<file path="config.mk">
export PLATFORM = ihp-sg13g2
export DESIGN_NAME = snake_engine
export DESIGN_NICKNAME = d
export VERILOG_FILES = /design/src/rtl/snake_engine.sv
export SDC_FILE = /design/constraint.sdc
export NUM_CORES = 1
export LEC_CHECK = 0
export ABC_AREA = 1
export BUFFER_PORTS_ARGS = -buffer_cell sg13g2_buf_4
export CAP_MARGIN = 15
export CORE_MARGIN = 25
export CORE_UTILIZATION = 30
export CTS_BUF_LIST = sg13g2_buf_8
export DETAILED_ROUTE_END_ITERATION = 10
export PLACE_DENSITY = 0.48
export SKIP_LAST_GASP = 1
export SLEW_MARGIN = 0
export SYNTH_ARGS = -nofsm -noshare
export SYNTH_HDL_FRONTEND = slang
export SYNTH_SLANG_ARGS = --single-unit
</file>
<file path="constraint.sdc">
create_clock -name Clk -period 3.27 [get_ports Clk]
set_input_delay 0.327 -clock Clk [delete_from_list [all_inputs] [get_ports Clk]]
set_output_delay 0.327 -clock Clk [all_outputs]
set_load 0.005 [all_outputs]
</file>
<file path="src/rtl/snake_engine.sv">
// snake_engine: snake game FSM, body store, direction filter and LFSR food placement on the 16x16 grid.
module snake_engine #(
  parameter logic [3:0] INIT_LENGTH = 4'd3,
  parameter logic [3:0] WIN_LENGTH  = 4'd15,
  parameter logic [7:0] START_LOC   = 8'h77,
  parameter logic [7:0] FOOD_INIT   = 8'h7B,
  parameter logic [7:0] LFSR_SEED   = 8'hA5
) (
  input  logic         Clk,
  input  logic         Reset_n,
  input  logic         Start,
  input  logic         Ack,
  input  logic         Tick,
  input  logic         BtnU,
  input  logic         BtnD,
  input  logic         BtnL,
  input  logic         BtnR,
  output logic [127:0] Locations_Flat,
  output logic [3:0]   Length,
  output logic [7:0]   Food,
  output logic         Qi,
  output logic         Qc,
  output logic         Ql,
  output logic         Qw
);
  typedef enum logic [2:0] {S_INIT, S_PLAY, S_FOOD, S_LOSE, S_WIN} state_t;
  localparam logic [1:0] D_U = 2'd0, D_D = 2'd1, D_L = 2'd2, D_R = 2'd3;
  state_t state, state_d;
  logic [7:0] loc [16];
  logic [1:0] dir_cur, dir_next, btn_dir, dir_eff;
  logic [7:0] lfsr, nh;
  logic [3:0] row, col, len_inc, flags_d;
  logic [4:0] lim;
  logic tick_pend, btn_ok, move, wall, eat, self_hit, food_hit, food_ok, die, load;
  assign row = loc[0][7:4];
  assign col = loc[0][3:0];
  for (genvar k = 0; k < 16; k++) assign Locations_Flat[127-8*k -: 8] = loc[k];
  // Directions are paired so that a reversal is always dir ^ 1.
  always_comb begin
    btn_dir = BtnU ? D_U : BtnD ? D_D : BtnL ? D_L : D_R;
    btn_ok = (BtnU | BtnD | BtnL | BtnR) && btn_dir != (dir_cur ^ 2'd1) && (state == S_PLAY || state == S_FOOD);
    dir_eff = btn_ok ? btn_dir : dir_next;
    nh = dir_eff == D_U ? {row - 4'd1, col} : dir_eff == D_D ? {row + 4'd1, col} :
         dir_eff == D_L ? {row, col - 4'd1} : {row, col + 4'd1};
    wall = dir_eff == D_U ? row == 4'h0 : dir_eff == D_D ? row == 4'hF :
           dir_eff == D_L ? col == 4'h0 : col == 4'hF;
    eat = nh == Food;
    lim = {1'b0, Length} - {4'd0, !eat};
    self_hit = 1'b0;
    food_hit = 1'b0;
    for (int i = 0; i < 16; i++) begin
      self_hit |= loc[i] == nh && 5'(i) < lim;
      food_hit |= loc[i] == lfsr && 5'(i) < {1'b0, Length};
    end
    die = wall | self_hit;
    move = state == S_PLAY && (Tick || tick_pend);
    len_inc = Length + 4'd1;
    food_ok = !food_hit && lfsr != 8'h00;
  end
  always_ff @(posedge Clk or negedge Reset_n)
    if (!Reset_n) begin
      state <= S_INIT;
      {Qi, Qc, Ql, Qw} <= 4'b1000;
    end else begin
      state <= state_d;
      {Qi, Qc, Ql, Qw} <= flags_d;
    end
  always_comb begin
    state_d = state;
    case (state)
      S_INIT:  state_d = Start ? S_PLAY : S_INIT;
      S_PLAY:  state_d = !move ? S_PLAY : die ? S_LOSE : !eat ? S_PLAY : len_inc == WIN_LENGTH ? S_WIN : S_FOOD;
      S_FOOD:  state_d = food_ok ? S_PLAY : S_FOOD;
      default: state_d = Ack ? S_INIT : state;
    endcase
  end
  always_comb begin
    flags_d = {state_d == S_INIT, state_d == S_PLAY || state_d == S_FOOD, state_d == S_LOSE, state_d == S_WIN};
    load = state == S_INIT || state_d == S_INIT;
  end
  // Init values are reloaded on every INIT cycle, including the Ack edge that enters it.
  always_ff @(posedge Clk or negedge Reset_n)
    if (!Reset_n) begin
      for (int i = 0; i < 16; i++) loc[i] <= 4'(i) < INIT_LENGTH ? START_LOC - 8'(i) : 8'h00;
      Length <= INIT_LENGTH;
      Food <= FOOD_INIT;
      dir_cur <= D_R;
      dir_next <= D_R;
      lfsr <= LFSR_SEED;
      tick_pend <= 1'b0;
    end else if (load) begin
      for (int i = 0; i < 16; i++) loc[i] <= 4'(i) < INIT_LENGTH ? START_LOC - 8'(i) : 8'h00;
      Length <= INIT_LENGTH;
      Food <= FOOD_INIT;
      dir_cur <= D_R;
      dir_next <= D_R;
      lfsr <= LFSR_SEED;
      tick_pend <= 1'b0;
    end else begin
      lfsr <= {lfsr[6:0], lfsr[7] ^ lfsr[5] ^ lfsr[4] ^ lfsr[3]};
      if (btn_ok) dir_next <= btn_dir;
      if (state == S_PLAY) tick_pend <= 1'b0;
      else if (state == S_FOOD && Tick) tick_pend <= 1'b1;
      if (move && !die) begin
        for (int i = 15; i > 0; i--) loc[i] <= loc[i-1];
        loc[0] <= nh;
        dir_cur <= dir_eff;
        dir_next <= dir_eff;
        if (eat) Length <= len_inc;
      end
      if (state == S_FOOD && food_ok) Food <= lfsr;
    end
endmodule

</file>
<file path="ihp-sg13g2_excerpts/config.mk">
# From ihp-sg13g2/config.mk (excerpt)
# A value set with ?= is a default, which the design's own settings replace.
export DONT_USE_CELLS += \
sg13g2_lgcp_1 \
sg13g2_sighold \
sg13g2_slgcp_1 \
sg13g2_dfrbp_2
export IO_PLACER_V ?= Metal2
export IO_PLACER_H ?= Metal3
export MIN_ROUTING_LAYER    ?= Metal2
export MAX_ROUTING_LAYER    ?= Metal5
</file>
<file path="ihp-sg13g2_excerpts/tech.lef">
# From ihp-sg13g2/lef/sg13g2_tech.lef (excerpt)
LAYER Metal2
  TYPE ROUTING ;
  DIRECTION VERTICAL ;
  PITCH 0.48 ;
  WIDTH 0.20 ;
END Metal2
LAYER Metal3
  TYPE ROUTING ;
  DIRECTION HORIZONTAL ;
  PITCH 0.42 ;
  WIDTH 0.20 ;
END Metal3
LAYER Metal4
  TYPE ROUTING ;
  DIRECTION VERTICAL ;
  PITCH 0.48 ;
  WIDTH 0.20 ;
END Metal4
LAYER Metal5
  TYPE ROUTING ;
  DIRECTION HORIZONTAL ;
  PITCH 0.42 ;
  WIDTH 0.20 ;
END Metal5
# From ihp-sg13g2/lef/sg13g2_stdcell.lef (excerpt)
SITE CoreSite
  CLASS CORE ;
  SIZE 0.48 BY 3.78 ;
END CoreSite
</file>
<file path="ihp-sg13g2_excerpts/setRC.tcl">
# From ihp-sg13g2/setRC.tcl (excerpt)
# Resistance in kohm and capacitance in pF, per um of wire. Final timing uses extracted values instead.
set_layer_rc -layer Metal2 -resistance 2.53519E-03 -capacitance 1.69121E-04
set_layer_rc -layer Metal3 -resistance 1.54329E-03 -capacitance 1.82832E-04
set_layer_rc -layer Metal4 -resistance 6.31424E-04 -capacitance 1.66454E-04
set_layer_rc -layer Metal5 -resistance 6.84051E-04 -capacitance 8.57431E-05
set_wire_rc -signal -resistance 2.07259E-03 -capacitance 1.73072E-04
set_wire_rc -clock -resistance 2.48603E-03 -capacitance 1.44812E-04
</file>
<file path="ihp-sg13g2_excerpts/cells.lib">
/* Excerpt of the cell library that the flow read, with its values unchanged. It holds, for a
   selection of cell families, the type with the most instances after synthesis of run 1. Some cells
   of the worst setup path after synthesis of run 1 are included. Delay tables are given for some
   arcs of that path, cut to the rows and columns near its slews and loads. Of an arc's conditions,
   only those that set its delay on the path are kept. Other cells, attributes and tables are
   omitted. */
/* ihp-sg13g2/lib/sg13g2_stdcell_typ_1p20V_25C.lib */
library (sg13g2_stdcell_typ_1p20V_25C) {
  delay_model : table_lookup;
  capacitive_load_unit (1,pf);
  leakage_power_unit : "1pW";
  time_unit : "1ns";
  voltage_unit : "1V";
  nom_temperature : 25;
  nom_voltage : 1.2;
  operating_conditions (sg13g2_stdcell_typ_1p20V_25C) {
    process : 1;
    temperature : 25;
    voltage : 1.2;
  }
  lu_table_template (TIMING_DELAY_7x7ds1) {
    variable_1 : input_net_transition;
    variable_2 : total_output_net_capacitance;
  }
  cell (sg13g2_buf_8) {
    area : 23.5872;
    pin (X) {
      direction : "output";
      function : "A";
      max_capacitance : 2.4;
      timing () {
        related_pin : "A";
        timing_sense : positive_unate;
        timing_type : combinational;
        cell_rise (TIMING_DELAY_7x7ds1) {
          index_1 ("0.0186, 0.0966");
          index_2 ("0.001, 0.1872, 0.312");
          values ( \
            "0.0558704, 0.128711, 0.172578", \
            "0.0936785, 0.167695, 0.211413" \
          );
        }
      }
    }
    pin (A) {
      direction : "input";
      capacitance : 0.00856578;
    }
  }
  cell (sg13g2_dfrbpq_1) {
    area : 48.9888;
    cell_leakage_power : 510.516;
    pin (Q) {
      direction : "output";
      function : "IQ";
      max_capacitance : 0.3;
    }
    pin (CLK) {
      direction : "input";
      capacitance : 0.00276968;
    }
    pin (D) {
      direction : "input";
      capacitance : 0.00141962;
    }
    pin (RESET_B) {
      direction : "input";
      capacitance : 0.00508666;
    }
    ff (IQ,IQN) {
      clear : "RESET_B'";
      clocked_on : "CLK";
      next_state : "D";
    }
  }
  cell (sg13g2_inv_1) {
    area : 5.4432;
    cell_leakage_power : 63.0032;
    pin (Y) {
      direction : "output";
      function : "!(A)";
      max_capacitance : 0.3;
    }
    pin (A) {
      direction : "input";
      capacitance : 0.00286745;
    }
  }
  cell (sg13g2_inv_2) {
    area : 7.2576;
    pin (Y) {
      direction : "output";
      function : "!(A)";
      max_capacitance : 0.6;
      timing () {
        related_pin : "A";
        timing_sense : negative_unate;
        timing_type : combinational;
        cell_rise (TIMING_DELAY_7x7ds1) {
          index_1 ("0.0186, 0.0966");
          index_2 ("0.001, 0.0468");
          values ( \
            "0.0178818, 0.0843021", \
            "0.0336635, 0.126716" \
          );
        }
      }
    }
    pin (A) {
      direction : "input";
      capacitance : 0.00567488;
    }
  }
  cell (sg13g2_nand2_1) {
    area : 7.2576;
    cell_leakage_power : 81.2456;
    pin (Y) {
      direction : "output";
      function : "!(A*B)";
      max_capacitance : 0.3;
    }
    pin (A) {
      direction : "input";
      capacitance : 0.00288593;
    }
    pin (B) {
      direction : "input";
      capacitance : 0.00297812;
    }
  }
  cell (sg13g2_nand2_2) {
    area : 10.8864;
    pin (Y) {
      direction : "output";
      function : "!(A*B)";
      max_capacitance : 0.6;
      timing () {
        related_pin : "A";
        timing_sense : negative_unate;
        timing_type : combinational;
        cell_fall (TIMING_DELAY_7x7ds1) {
          index_1 ("0.0186, 0.0966, 0.174");
          index_2 ("0.001, 0.0468");
          values ( \
            "0.027759, 0.128487", \
            "0.0486642, 0.169885", \
            "0.0604594, 0.205843" \
          );
        }
      }
    }
    pin (A) {
      direction : "input";
      capacitance : 0.00559162;
    }
    pin (B) {
      direction : "input";
      capacitance : 0.00571313;
    }
  }
  cell (sg13g2_nor2_1) {
    area : 7.2576;
    cell_leakage_power : 82.9235;
    pin (Y) {
      direction : "output";
      function : "!(A+B)";
      max_capacitance : 0.3;
      timing () {
        related_pin : "B";
        timing_sense : negative_unate;
        timing_type : combinational;
        cell_fall (TIMING_DELAY_7x7ds1) {
          index_1 ("0.0186, 0.0966");
          index_2 ("0.001, 0.0234");
          values ( \
            "0.0219387, 0.0737406", \
            "0.0431965, 0.119781" \
          );
        }
      }
    }
    pin (A) {
      direction : "input";
      capacitance : 0.00304068;
    }
    pin (B) {
      direction : "input";
      capacitance : 0.00291906;
    }
  }
  cell (sg13g2_nor2_2) {
    area : 10.8864;
    pin (Y) {
      direction : "output";
      function : "!(A+B)";
      max_capacitance : 0.3;
      timing () {
        related_pin : "A";
        timing_sense : negative_unate;
        timing_type : combinational;
        cell_rise (TIMING_DELAY_7x7ds1) {
          index_1 ("0.0186, 0.0966, 0.174");
          index_2 ("0.001, 0.0234");
          values ( \
            "0.0393946, 0.106203", \
            "0.0627281, 0.136898", \
            "0.0745904, 0.16073" \
          );
        }
      }
    }
    pin (A) {
      direction : "input";
      capacitance : 0.00580332;
    }
    pin (B) {
      direction : "input";
      capacitance : 0.00560432;
    }
  }
  cell (sg13g2_xor2_1) {
    area : 14.5152;
    pin (X) {
      direction : "output";
      function : "(A^B)";
      max_capacitance : 0.3;
      timing () {
        related_pin : "B";
        timing_sense : positive_unate;
        timing_type : combinational;
        when : "!A";
        cell_rise (TIMING_DELAY_7x7ds1) {
          index_1 ("0.0186, 0.0966");
          index_2 ("0.001, 0.0234, 0.039");
          values ( \
            "0.0748588, 0.203347, 0.292217", \
            "0.106176, 0.236836, 0.326459" \
          );
        }
      }
    }
    pin (A) {
      direction : "input";
      capacitance : 0.00574527;
    }
    pin (B) {
      direction : "input";
      capacitance : 0.00513561;
    }
  }
}
</file>
**Cells and area after synthesis of run 1, for the excerpt's cell types**

Cells by type:

| cell type | number | area of all instances (µm²) |
|---|---|---|
| nor2_1 | 298 | 2,162.8 |
| dfrbpq_1 | 160 | 7,838.2 |
| nand2_1 | 159 | 1,154.0 |
| inv_1 | 153 | 832.8 |
| xor2_1 | 29 | 420.9 |
| nand2_2 | 23 | 250.4 |
| buf_8 | 18 | 424.6 |
| nor2_2 | 18 | 196.0 |
| inv_2 | 2 | 14.5 |
| other types (21) | 593 | 6,305.2 |
| all cells | 1,453 | 19,599.3 |

**Slew, load and delay along the worst setup path after synthesis of run 1**

Ideal clock, no wire load.

- Path type: input -> register
- Arrival at the input port: 0.3270 ns

Arc by arc:

| cell type | pins | edges | input transition (ns) | load capacitance (pF) | arc delay (ns) |
|---|---|---|---|---|---|
| nor2_2 | A to Y | fall to rise | 0.0000 | 0.0138 | 0.0710 |
| xor2_1 | B to X | rise to rise | 0.0724 | 0.0060 | 0.1252 |
| nand2_2 | B to Y | rise to fall | 0.0788 | 0.0169 | 0.0900 |
| nand2_2 | A to Y | fall to rise | 0.0663 | 0.0175 | 0.0609 |
| nand2_1 | A to Y | rise to fall | 0.0573 | 0.0083 | 0.0753 |
| nand2_2 | A to Y | fall to rise | 0.0648 | 0.0208 | 0.0662 |
| nand2_2 | A to Y | rise to fall | 0.0678 | 0.0113 | 0.0664 |
| inv_2 | A to Y | fall to rise | 0.0536 | 0.0088 | 0.0382 |
| nand3_1 | A to Y | rise to fall | 0.0316 | 0.0088 | 0.0966 |
| nand2_1 | B to Y | fall to rise | 0.0997 | 0.0087 | 0.0810 |
| buf_8 | A to X | rise to rise | 0.0628 | 0.0446 | 0.0945 |
| nand2_2 | A to Y | rise to fall | 0.0372 | 0.0028 | 0.0370 |
| [... 11 more ...] | - | - | - | - | - |
| nand2_1 | A to Y | fall to rise | 0.0314 | 0.0029 | 0.0320 |
| nand2_1 | A to Y | rise to fall | 0.0301 | 0.0055 | 0.0530 |
| nor2b_2 | A to Y | fall to rise | 0.0469 | 0.0093 | 0.0640 |
| nand4_1 | D to Y | rise to fall | 0.0609 | 0.0136 | 0.1980 |
| nand2_1 | A to Y | fall to rise | 0.1848 | 0.0057 | 0.0785 |
| nand2_2 | A to Y | rise to fall | 0.0635 | 0.0098 | 0.0614 |
| nor2b_2 | A to Y | fall to rise | 0.0546 | 0.0086 | 0.0640 |
| nand2_2 | A to Y | rise to fall | 0.0594 | 0.0194 | 0.0835 |
| nand2_2 | A to Y | fall to rise | 0.0830 | 0.0174 | 0.0666 |
| buf_8 | A to X | rise to rise | 0.0562 | 0.0871 | 0.1080 |
| buf_8 | A to X | rise to rise | 0.0572 | 0.0299 | 0.0860 |
| nor2_1 | B to Y | rise to fall | 0.0300 | 0.0014 | 0.0261 |

- Arrival time: 2.7800 ns
- Data required time: 3.1492 ns
- Setup slack: 0.3692 ns

==> reports/metrics.cfg, run 1 <==
[critical_path]
path_buf_inv=35
worst_setup_path_start_kind=flip-flop
r2r-start=state[1]
cp.arrival_ns=3.76
crit_slowest_cell=dfrbpq_2
path_class=reg -> reg
critPathTopFamily=buffers and inverters
slowest_delay_ns=0.21
critPathLaunch=state[1]
path_max_fanout=8
cp.required_ns=3.47
critPathCaptureType=flip-flop
crit_top_cell=buf_1

[power]
p_total_mw=12.4
power_switching_mw=4.67
seqPwrFrac_pct=26.4
p_leak_nw=2530
p_clk_share_pct=14.1
power_density_nw_per_um2=470
sw_frac_of_total_pct=37.6
ir_worst_vdd_mv=9.61
power.internal_mw=7.73
p_comb_share_pct=59.4

[detailed_routing]
wirelength_mm=67.6
drc=0
drtPass1Iterations=5
num_vias=11691
drtIter0Drc=660
vias_per_cell=6.10
wl_per_cell_um=35.3
ant_nets=0

[cts]
cts_sinks=160
htree_num_levels=5
clk_pin_slew_ns=0.03
clockRootBuffer=buf_8
clockBufferDepth=3
cts_tree=done
insertion_delay_ns=0.32
cts_buffers=49

[logic_synthesis]
synthTopCellsByArea=dfrbpq_1 (40%), nor2_1 (11%), xnor2_1 (10%)
synth.top_cells.by_count=nor2_1 (298), dfrbpq_1 (160), nand2_1 (159), inv_1 (153), a21oi_1 (147)
synth.most_common_cell=nor2_1
synth.distinct_cells=30
synth_cells=1453
syn_nets=1462
syn_area_um2=19600
ys_ff_latch=160
synth_seq_area_share_pct=40.0
synthFlopType=dfrbpq_1
yosys.area.top_type=dfrbpq_1
yosysTopAreaCellShare_pct=40.0
synth_area_per_cell_um2=13.5
ys_warn_count=1

[floorplanning]
die_w_um=306
design.core.area_um2=64600
ioPinCount=153
initial_core_util_pct=30.4
nWellTaps=0
fp-row-count=67
dieArea_um2=93400
fp.dieH_um=306

[timing]
hold_viol_final=0
rsz0062_at_grt=true
setup_viol=158
clock.fmax_mhz=281
tightest_slew_ns=0.375
min_period_ns=3.56
drv_fanout=1
fin_ws_ns=-0.291
skew_ns=0.0130
finalMaxSlewViolations=0
final.period_utilization_pct=109
slew_headroom_pct=85.1
whs_ns=0.250

[layout]
diodes=0
ff_latch_area_um2=7840
fin_area_um2=26400
final_cells=1918
final_nets=1929
multiInputGateArea_um2=10300
drive_above_1_share_pct=23.3
fillCellCount=4163
syn2layout_area_growth_pct=34.8

[placed_design]
place_area_um2=23200
dp_hpwl_mm=51.9
portBuffers=152
place_inst=1755
gp_congestion=0.517
dp_worst_setup_slack_ns=-0.348

[global_routing]
grt_pass1_vias=11521
grt_pass1_wl_mm=93.8
overflow=0
antenna_found_initial=0
gr-usage-all-layers_pct=9.08
grt_max_degree=17

[worst_hold_path]
hold_class=in -> async

[outcome]
status=finished with violations
violations=max-fanout violations, negative setup slack

[run]
maxCapViolCount=0

## cell type report
class                   instances  share of cell area (%)
multi-input cells            1046                    39.0
repair buffers                508                    23.7
flip-flops and latches        160                    29.7
clock buffers                  49                    4.38
inverters                     155                    3.23
## routing by layer
metal	GRT usage, %	up-vias	wire length (um)
Metal1	-	5774	-
Metal2	20.6	5529	32400
Metal3	15.8	382	31700
Metal4	0.388	6	3490
Metal5	0	-	24
## worst paths after layout
path	endpoint	slack, ns	cells past startpoint
setup / recovery	Locations_Flat[99]	-0.29	43
hold / removal	Locations_Flat[72]	0.25	1
setup reg to reg	Locations_Flat[99]	-0.29	43
hold reg to reg	dir_cur[1]	0.32	2
max in group asynchronous	Locations_Flat[109]	2.17	5
min in group Clk	dir_cur[1]	0.32	2
## state kept, by name, indices dropped and copies added (netlist names)
signal          count
Qc                  1
Locations_Flat    128
Qi                  1
dir_cur             2
tick_pend           1
dir_next            2
Length              4
Food                8
lfsr                8
state               3
Ql                  1
Qw                  1
## cells by family (layout without fill, tap and decap cells)
group / Yosys count / count (layout) / share of synthesized area [%]
buffers and inverters: 247 / 712 / 9.44
xor gates and xnor gates: 166 / 166 / 12.3
AOI/OAI and AO/OA: 225 / 225 / 11.0
DFF: 160 / 160 / 40.0
and+or+nand+nor: 655 / 655 / 27.2
## power groups by stage
| stage | sequential [mW] | combinational [mW] | clock (mW) |
|---|---|---|---|
| 5_1_grt | 3.31 | 7.90 | 1.86 |
| 4_1_cts | 3.28 | 5.83 | 1.76 |
| 3_3_place_gp | 3.30 | 5.74 | 0 |
| 6_report | 3.28 | 7.37 | 1.75 |
| 2_1_floorplan | 3.14 | 3.45 | 0 |
| 3_5_place_dp | 3.30 | 5.75 | 0 |
## worst reg2reg max path: cells and delay by family (launching register included)
family	cells	stage delay, ns
flip-flops	1	0.21
buffers and inverters	35	2.75
AND/OR/NAND/NOR	8	0.46
## layout by cell type, fill, tap and decap left out, drive strengths merged
master,count
nand2,182
nor2b,4
a22oi,44
dfrbpq,160
and2,5
a21oi,148
inv,155
nor3,25
xor2,29
a221oi,7
nand3b,1
nor4,16
nor2,316
nand2b,6
and3,4
and4,1
o21ai,26
xnor2,137
nand3,50
buf,557
nand4,45
## metrics by stage
step | TNS (ns) | util, %
detailed placement | -38.77 | 36.0
floorplan | 0 | -
global placement | -39.63 | 36.0
finish | -38.70 | 40.9
CTS | 0 | 37.9
global route | -63.74 | 40.9
## timing repair
item                                    in CTS  in global routing
endpoints found under the setup margin     149                157
resized for setup                            6                169
setup buffers                                5                113
hold buffers                                 0                  0
hold endpoints to repair                     0                  0
pin swaps                                    6                 35
No activity file was read; power rests on OpenSTA's default activity.
==> run 2, diff against run 1 <==
clock period = 4.4 ns   (was 3.27 ns; I/O delays follow)
==> reports/metrics.cfg, run 2 (synthesis gave the netlist of run 1 again) <==
[power]
p_leak_nw=2680  ; +5.7%
ir_worst_vdd_mv=11.6  ; +20%
seqPwrFrac_pct=33.4  ; +7.0 points
p_clk_share_pct=17.6  ; +3.5 points
power.internal_mw=4.31  ; -44%
power_density_nw_per_um2=314  ; -33%
p_comb_share_pct=49.0  ; -10 points
p_total_mw=7.29  ; -41%
sw_frac_of_total_pct=40.9  ; +3.2 points
power_switching_mw=2.98  ; -36%

[timing]
min_period_ns=3.84  ; +0.278 ns
final.period_utilization_pct=87.3  ; -22 points
rsz0062_at_grt=false
slew_headroom_pct=83.2  ; -1.9 points
drv_fanout=1  ; unchanged
clock.fmax_mhz=260  ; -7.2%
setup_viol=0  ; -100%
tightest_slew_ns=0.421  ; +0.0465 ns
tns_ns=0  ; +38.70 ns
finalMaxSlewViolations=0  ; unchanged
fin_ws_ns=0.561  ; +0.852 ns
hold_viol_final=0  ; unchanged
skew_ns=0.0147  ; +0.00171 ns

[placed_design]
portBuffers=152  ; unchanged
gp_congestion=0.521  ; +0.87%
place_area_um2=22000  ; -5.1%
place_inst=1669  ; -4.9%
dp_worst_setup_slack_ns=0.448  ; +0.797 ns
dp_hpwl_mm=51.6  ; -0.67%

[cts]
clockBufferDepth=3  ; unchanged
cts_buffers=49  ; unchanged
htree_num_levels=5  ; unchanged
cts.repair.resized=0  ; -6
cts_tree=done
clk_pin_slew_ns=0.03  ; about the same
cts_sinks=160  ; unchanged
holdBufCountCts=0  ; unchanged
cts_setup_buffers=0  ; -5
clockRootBuffer=buf_8
insertion_delay_ns=0.33  ; about the same

[critical_path]
ff2ff_path_depth=35  ; -19%
path_max_fanout=8  ; unchanged
path_class=reg -> reg
cp.required_ns=4.60  ; +1.13 ns
path_buf_inv=5  ; -86%
critPathCaptureType=flip-flop
cp.arrival_ns=4.04  ; +0.28 ns
r2r_setup_slack_ns=0.56  ; +0.85 ns
slowest_delay_ns=0.27  ; +0.06 ns
worst_setup_path_start_kind=flip-flop
r2r-start=state[0]
crit_top_cell=nand2_1
critPathTopFamily=simple AND/OR/NAND/NOR gates
crit_slowest_cell=nand4_1
worst_r2r_endpoint=Locations_Flat[25]

[global_routing]
gr-usage-all-layers_pct=8.88  ; -0.20 points
grt_pass1_vias=11143  ; -3.3%
overflow=0  ; unchanged
grt_pass1_wl_mm=91.5  ; -2.4%
antenna_found_initial=0  ; unchanged
grt_max_degree=17  ; unchanged

[outcome]
status=finished with violations
violations=max-fanout violations

[layout]
layout_common_cells=nor2_1 (298), dfrbpq_1 (160), nand2_1 (159)
syn2layout_area_growth_pct=18.3
drive_above_1_share_pct=15.6  ; -7.7 points
fillCellCount=4308  ; +3.5%
diodes=0  ; unchanged
largest_reg_flops=128  ; unchanged
final_common_cell=nor2_1
final_nets=1729  ; -10%
final_cells=1718  ; -10%
fin_area_um2=23200  ; -12%

[floorplanning]
fp-row-count=67  ; unchanged
fp.dieH_um=306  ; unchanged
initial_core_util_pct=30.4  ; unchanged
nWellTaps=0  ; unchanged
die_w_um=306  ; unchanged
design.core.area_um2=64600  ; unchanged
ioPinCount=153  ; unchanged
dieArea_um2=93400  ; unchanged

[detailed_routing]
wl_per_cell_um=37.1  ; +5.3%
wl_metal2_mm=30.1  ; -7.0%
ant_nets=0  ; unchanged
drtIter0Drc=664  ; +0.61%
wirelength_mm=63.8  ; -5.7%
vias_per_cell=6.35  ; +4.2%
detailroute.wirelength.metal3_mm=31.2  ; -1.6%
routed-wl-metal4_mm=2.41  ; -31%
drtPass1Iterations=4  ; -1
num_vias=10910  ; -6.7%
drc=0  ; unchanged

[worst_hold_path]
hold_path_depth=2
hp-start=dir_cur[0]
hold_class=reg -> reg
holdPathEnd=dir_cur[0]

[run]
maxCapViolCount=0  ; unchanged

## run 2: changes by cell type in the layout (fill, tap and decap cells not counted), sizes merged
| cell | before | now |
|---|---|---|
| buf | 557 | 357 |
## run 2: worst max-delay path by stage
| stage | startpoint | to | depth (start not counted) | slack (ns) |
|---|---|---|---|---|
| global placement | BtnD | Locations_Flat[61] | 32 | 0.45 |
| floorplan | BtnU | Length[0] | 35 | 1.39 |
| detailed placement | BtnU | Locations_Flat[25] | 36 | 0.45 |
| CTS | state[2] | Locations_Flat[25] | 33 | 0.63 |
| finish | state[0] | Locations_Flat[25] | 35 | 0.56 |
| global route | state[2] | Locations_Flat[25] | 33 | 0.18 |
## run 2: area by class of cell
class	instances	area, um2	share of cell area, %
Sequential cell	160	7840	33.8
Inverter	155	847	3.65
Timing Repair Buffer	308	3440	14.8
Clock buffer	49	1160	4.98
Multi-Input combinational cell	1046	9910	42.7
## run 2: per-layer routing
| layer | track usage [%] | up-vias | share of wire (%) |
|---|---|---|---|
| Metal4 | 0.347 | 4 | 3.8 |
| Metal3 | 15.6 | 327 | 49 |
| Metal5 | 0 | - | 0.025 |
| Metal1 | - | 5356 | - |
| Metal2 | 19.9 | 5223 | 47 |
## run 2: power by group through the flow
stage          Combinational (mW)  Sequential (mW)  Clock [mW]
2_1_floorplan                2.57             2.33           0
3_3_place_gp                 3.52             2.45           0
3_5_place_dp                 3.52             2.45           0
4_1_cts                      3.54             2.43        1.29
5_1_grt                      3.91             2.45        1.36
6_report                     3.57             2.43        1.29
## run 2: through the flow
step	util, %	hold WS (ns)
3_5_place_dp	34.1	0.308
3_3_place_gp	34.1	0.305
4_1_cts	35.9	0.316
6_report	35.9	0.317
2_1_floorplan	-	0.283
5_1_grt	35.9	0.333
## run 2: worst register-to-register path, delay by kind of cell, from the launching register on
family                    cells  stage delay [ns]
AOI/OAI and AO/OA             1             0.14
xor gates and xnor gates      1             0.18
buffers and inverters         5             0.62
DFF                           1             0.20
and+or+nand+nor              28             2.59
==> run 3, diff against run 2 <==
==> constraint.sdc (replaced) <==
create_clock -name Clk -period 4.4 [get_ports Clk]
set_input_delay 0.66 -clock Clk [delete_from_list [all_inputs] [get_ports Clk]]
set_output_delay 0.66 -clock Clk [all_outputs]
set_load 0.005 [all_outputs]
==> reports/metrics.cfg, run 3 (synthesis gave the netlist of run 1 again) <==
[outcome]
status=finished with violations
violations=max-fanout violations

[critical_path]
critPathCaptureType=flip-flop
cp.arrival_ns=4.22  ; +0.18 ns
path_buf_inv=9  ; +4
r2r-start=state[2]
worst_setup_path_start_kind=input pin
crit_slowest_cell=nor4_1
path_class=in -> reg
path_max_fanout=8  ; unchanged
crit_top_cell=nand2_1
slowest_delay_ns=0.32  ; +0.05 ns
critPathTopFamily=simple AND/OR/NAND/NOR gates
critPathLaunch=BtnD
cp.required_ns=4.60  ; about the same

[timing]
skew_ns=0.0107  ; -0.00405 ns
finalMaxSlewViolations=0  ; unchanged
whs_ns=0.309  ; -0.00758 ns
clock.fmax_mhz=248  ; -4.6%
slew_headroom_pct=84.1  ; +0.85 points
min_period_ns=4.03  ; +0.186 ns
setup_viol=0  ; unchanged
rsz0062_at_grt=false
hold_viol_final=0  ; unchanged
tns_ns=0  ; unchanged
tightest_slew_ns=0.400  ; -0.0214 ns
final.period_utilization_pct=91.5  ; +4.2 points
drv_fanout=1  ; unchanged

[placed_design]
place_inst=1674  ; +0.30%
gp_congestion=0.522  ; about the same
dp_hpwl_mm=51.7  ; +0.25%
portBuffers=152  ; unchanged
place_area_um2=22200  ; +0.74%

[cts]
insertion_delay_ns=0.32  ; about the same
clockBufferDepth=3  ; unchanged
cts_buffers=49  ; unchanged
clk_pin_slew_ns=0.03  ; about the same
htree_num_levels=5  ; unchanged
clockRootBuffer=buf_8
cts.repair.resized=0  ; unchanged
cts_tree=done
cts_setup_buffers=0  ; unchanged
cts_sinks=160  ; unchanged
holdBufCountCts=0  ; unchanged

[global_routing]
antenna_found_initial=0  ; unchanged
grt_pass1_vias=11158  ; +0.13%
grt_max_degree=17  ; unchanged
gr-usage-all-layers_pct=9.02  ; +0.14 points
grt_pass1_wl_mm=92.7  ; +1.3%
overflow=0  ; unchanged

[power]
p_leak_nw=2680  ; about the same
power_switching_mw=3.07  ; +2.9%
p_clk_share_pct=17.3  ; -0.3 points
seqPwrFrac_pct=32.7  ; -0.7 points
p_comb_share_pct=50.0  ; +1.0 points
sw_frac_of_total_pct=40.9  ; about the same
power_density_nw_per_um2=321  ; +2.1%
power.internal_mw=4.43  ; +2.8%
ir_worst_vdd_mv=16.4  ; +42%

[detailed_routing]
num_vias=10935  ; +0.23%
drtIter0Drc=601  ; -9.5%
wl_per_cell_um=37.5  ; +0.97%
drc=0  ; unchanged
ant_nets=0  ; unchanged
vias_per_cell=6.35  ; about the same
wirelength_mm=64.6  ; +1.3%
drtPass1Iterations=5  ; +1

[layout]
largest_reg_flops=128  ; unchanged
fillCellCount=4280  ; -0.65%
final_common_cell=nor2_1
postLayoutCoreUtil_pct=36.2  ; +0.25 points
fin_area_um2=23400  ; +0.70%
final_cells=1723  ; +0.29%
layout_common_cells=nor2_1 (298), dfrbpq_1 (160), nand2_1 (159)
drive_above_1_share_pct=16.4  ; +0.83 points
final_nets=1734  ; +0.29%
syn2layout_area_growth_pct=19.2
diodes=0  ; unchanged

[floorplanning]
initial_core_util_pct=30.4  ; unchanged
nWellTaps=0  ; unchanged
design.core.area_um2=64600  ; unchanged
die_w_um=306  ; unchanged
dieArea_um2=93400  ; unchanged
fp-row-count=67  ; unchanged
fp.dieH_um=306  ; unchanged
ioPinCount=153  ; unchanged

[worst_hold_path]
hp-start=dir_cur[1]
hold_class=reg -> reg

[run]
maxCapViolCount=0  ; unchanged

[run 3: cell count changes in the layout (fill, tap and decap cells not counted), sizes merged]
cell / previous run / this run
buf: 357 / 362
[run 3: through the flow]
stage          setup slack (ns)  total power, mW
5_1_grt                   0.163             7.93
6_report                  0.374             7.50
2_1_floorplan              1.17             4.90
3_3_place_gp              0.221             6.16
4_1_cts                   0.516             7.46
3_5_place_dp              0.163             6.17
[run 3: area by class of cell]
class	count	area, um2	area share (%)
clock buffer	49	1160	4.95
inverter	155	847	3.63
multi-input combinational	1046	9910	42.4
sequential	160	7840	33.6
timing repair buffer	313	3610	15.4
[run 3: routing by layer]
layer   global-route usage [%]  wire, um  vias up  part of all wire (%)
Metal3                    15.6     31100      370                    48
Metal4                   0.493      3160        4                   4.9
Metal1                       -         -     5389                     -
Metal5                       0        22        -                 0.034
Metal2                    20.5     30200     5172                    47
[run 3: worst min-delay path: stages, from the launching register on]
cell and delay, ns:
dfrbpq_1 0.19, nand4_1 0.05, nand2_1 0.04
[run 3: power by group through the flow]
stage	Combinational [mW]	Clock, mW	Sequential, mW
floorplan	2.57	0	2.33
global placement	3.69	0	2.47
detailed placement	3.70	0	2.46
CTS	3.72	1.30	2.45
global route	4.08	1.37	2.47
finish	3.75	1.30	2.45
[run 3: worst paths after layout]
path | depth (start not counted) | to | slack (ns)
min in group asynchronous | 1 | Locations_Flat[77] | 0.54
min | 2 | dir_cur[1] | 0.31
min reg2reg | 2 | dir_cur[1] | 0.31
max | 33 | Locations_Flat[41] | 0.37
max in group asynchronous | 6 | Locations_Flat[107] | 2.66
max reg2reg | 29 | Locations_Flat[41] | 0.50
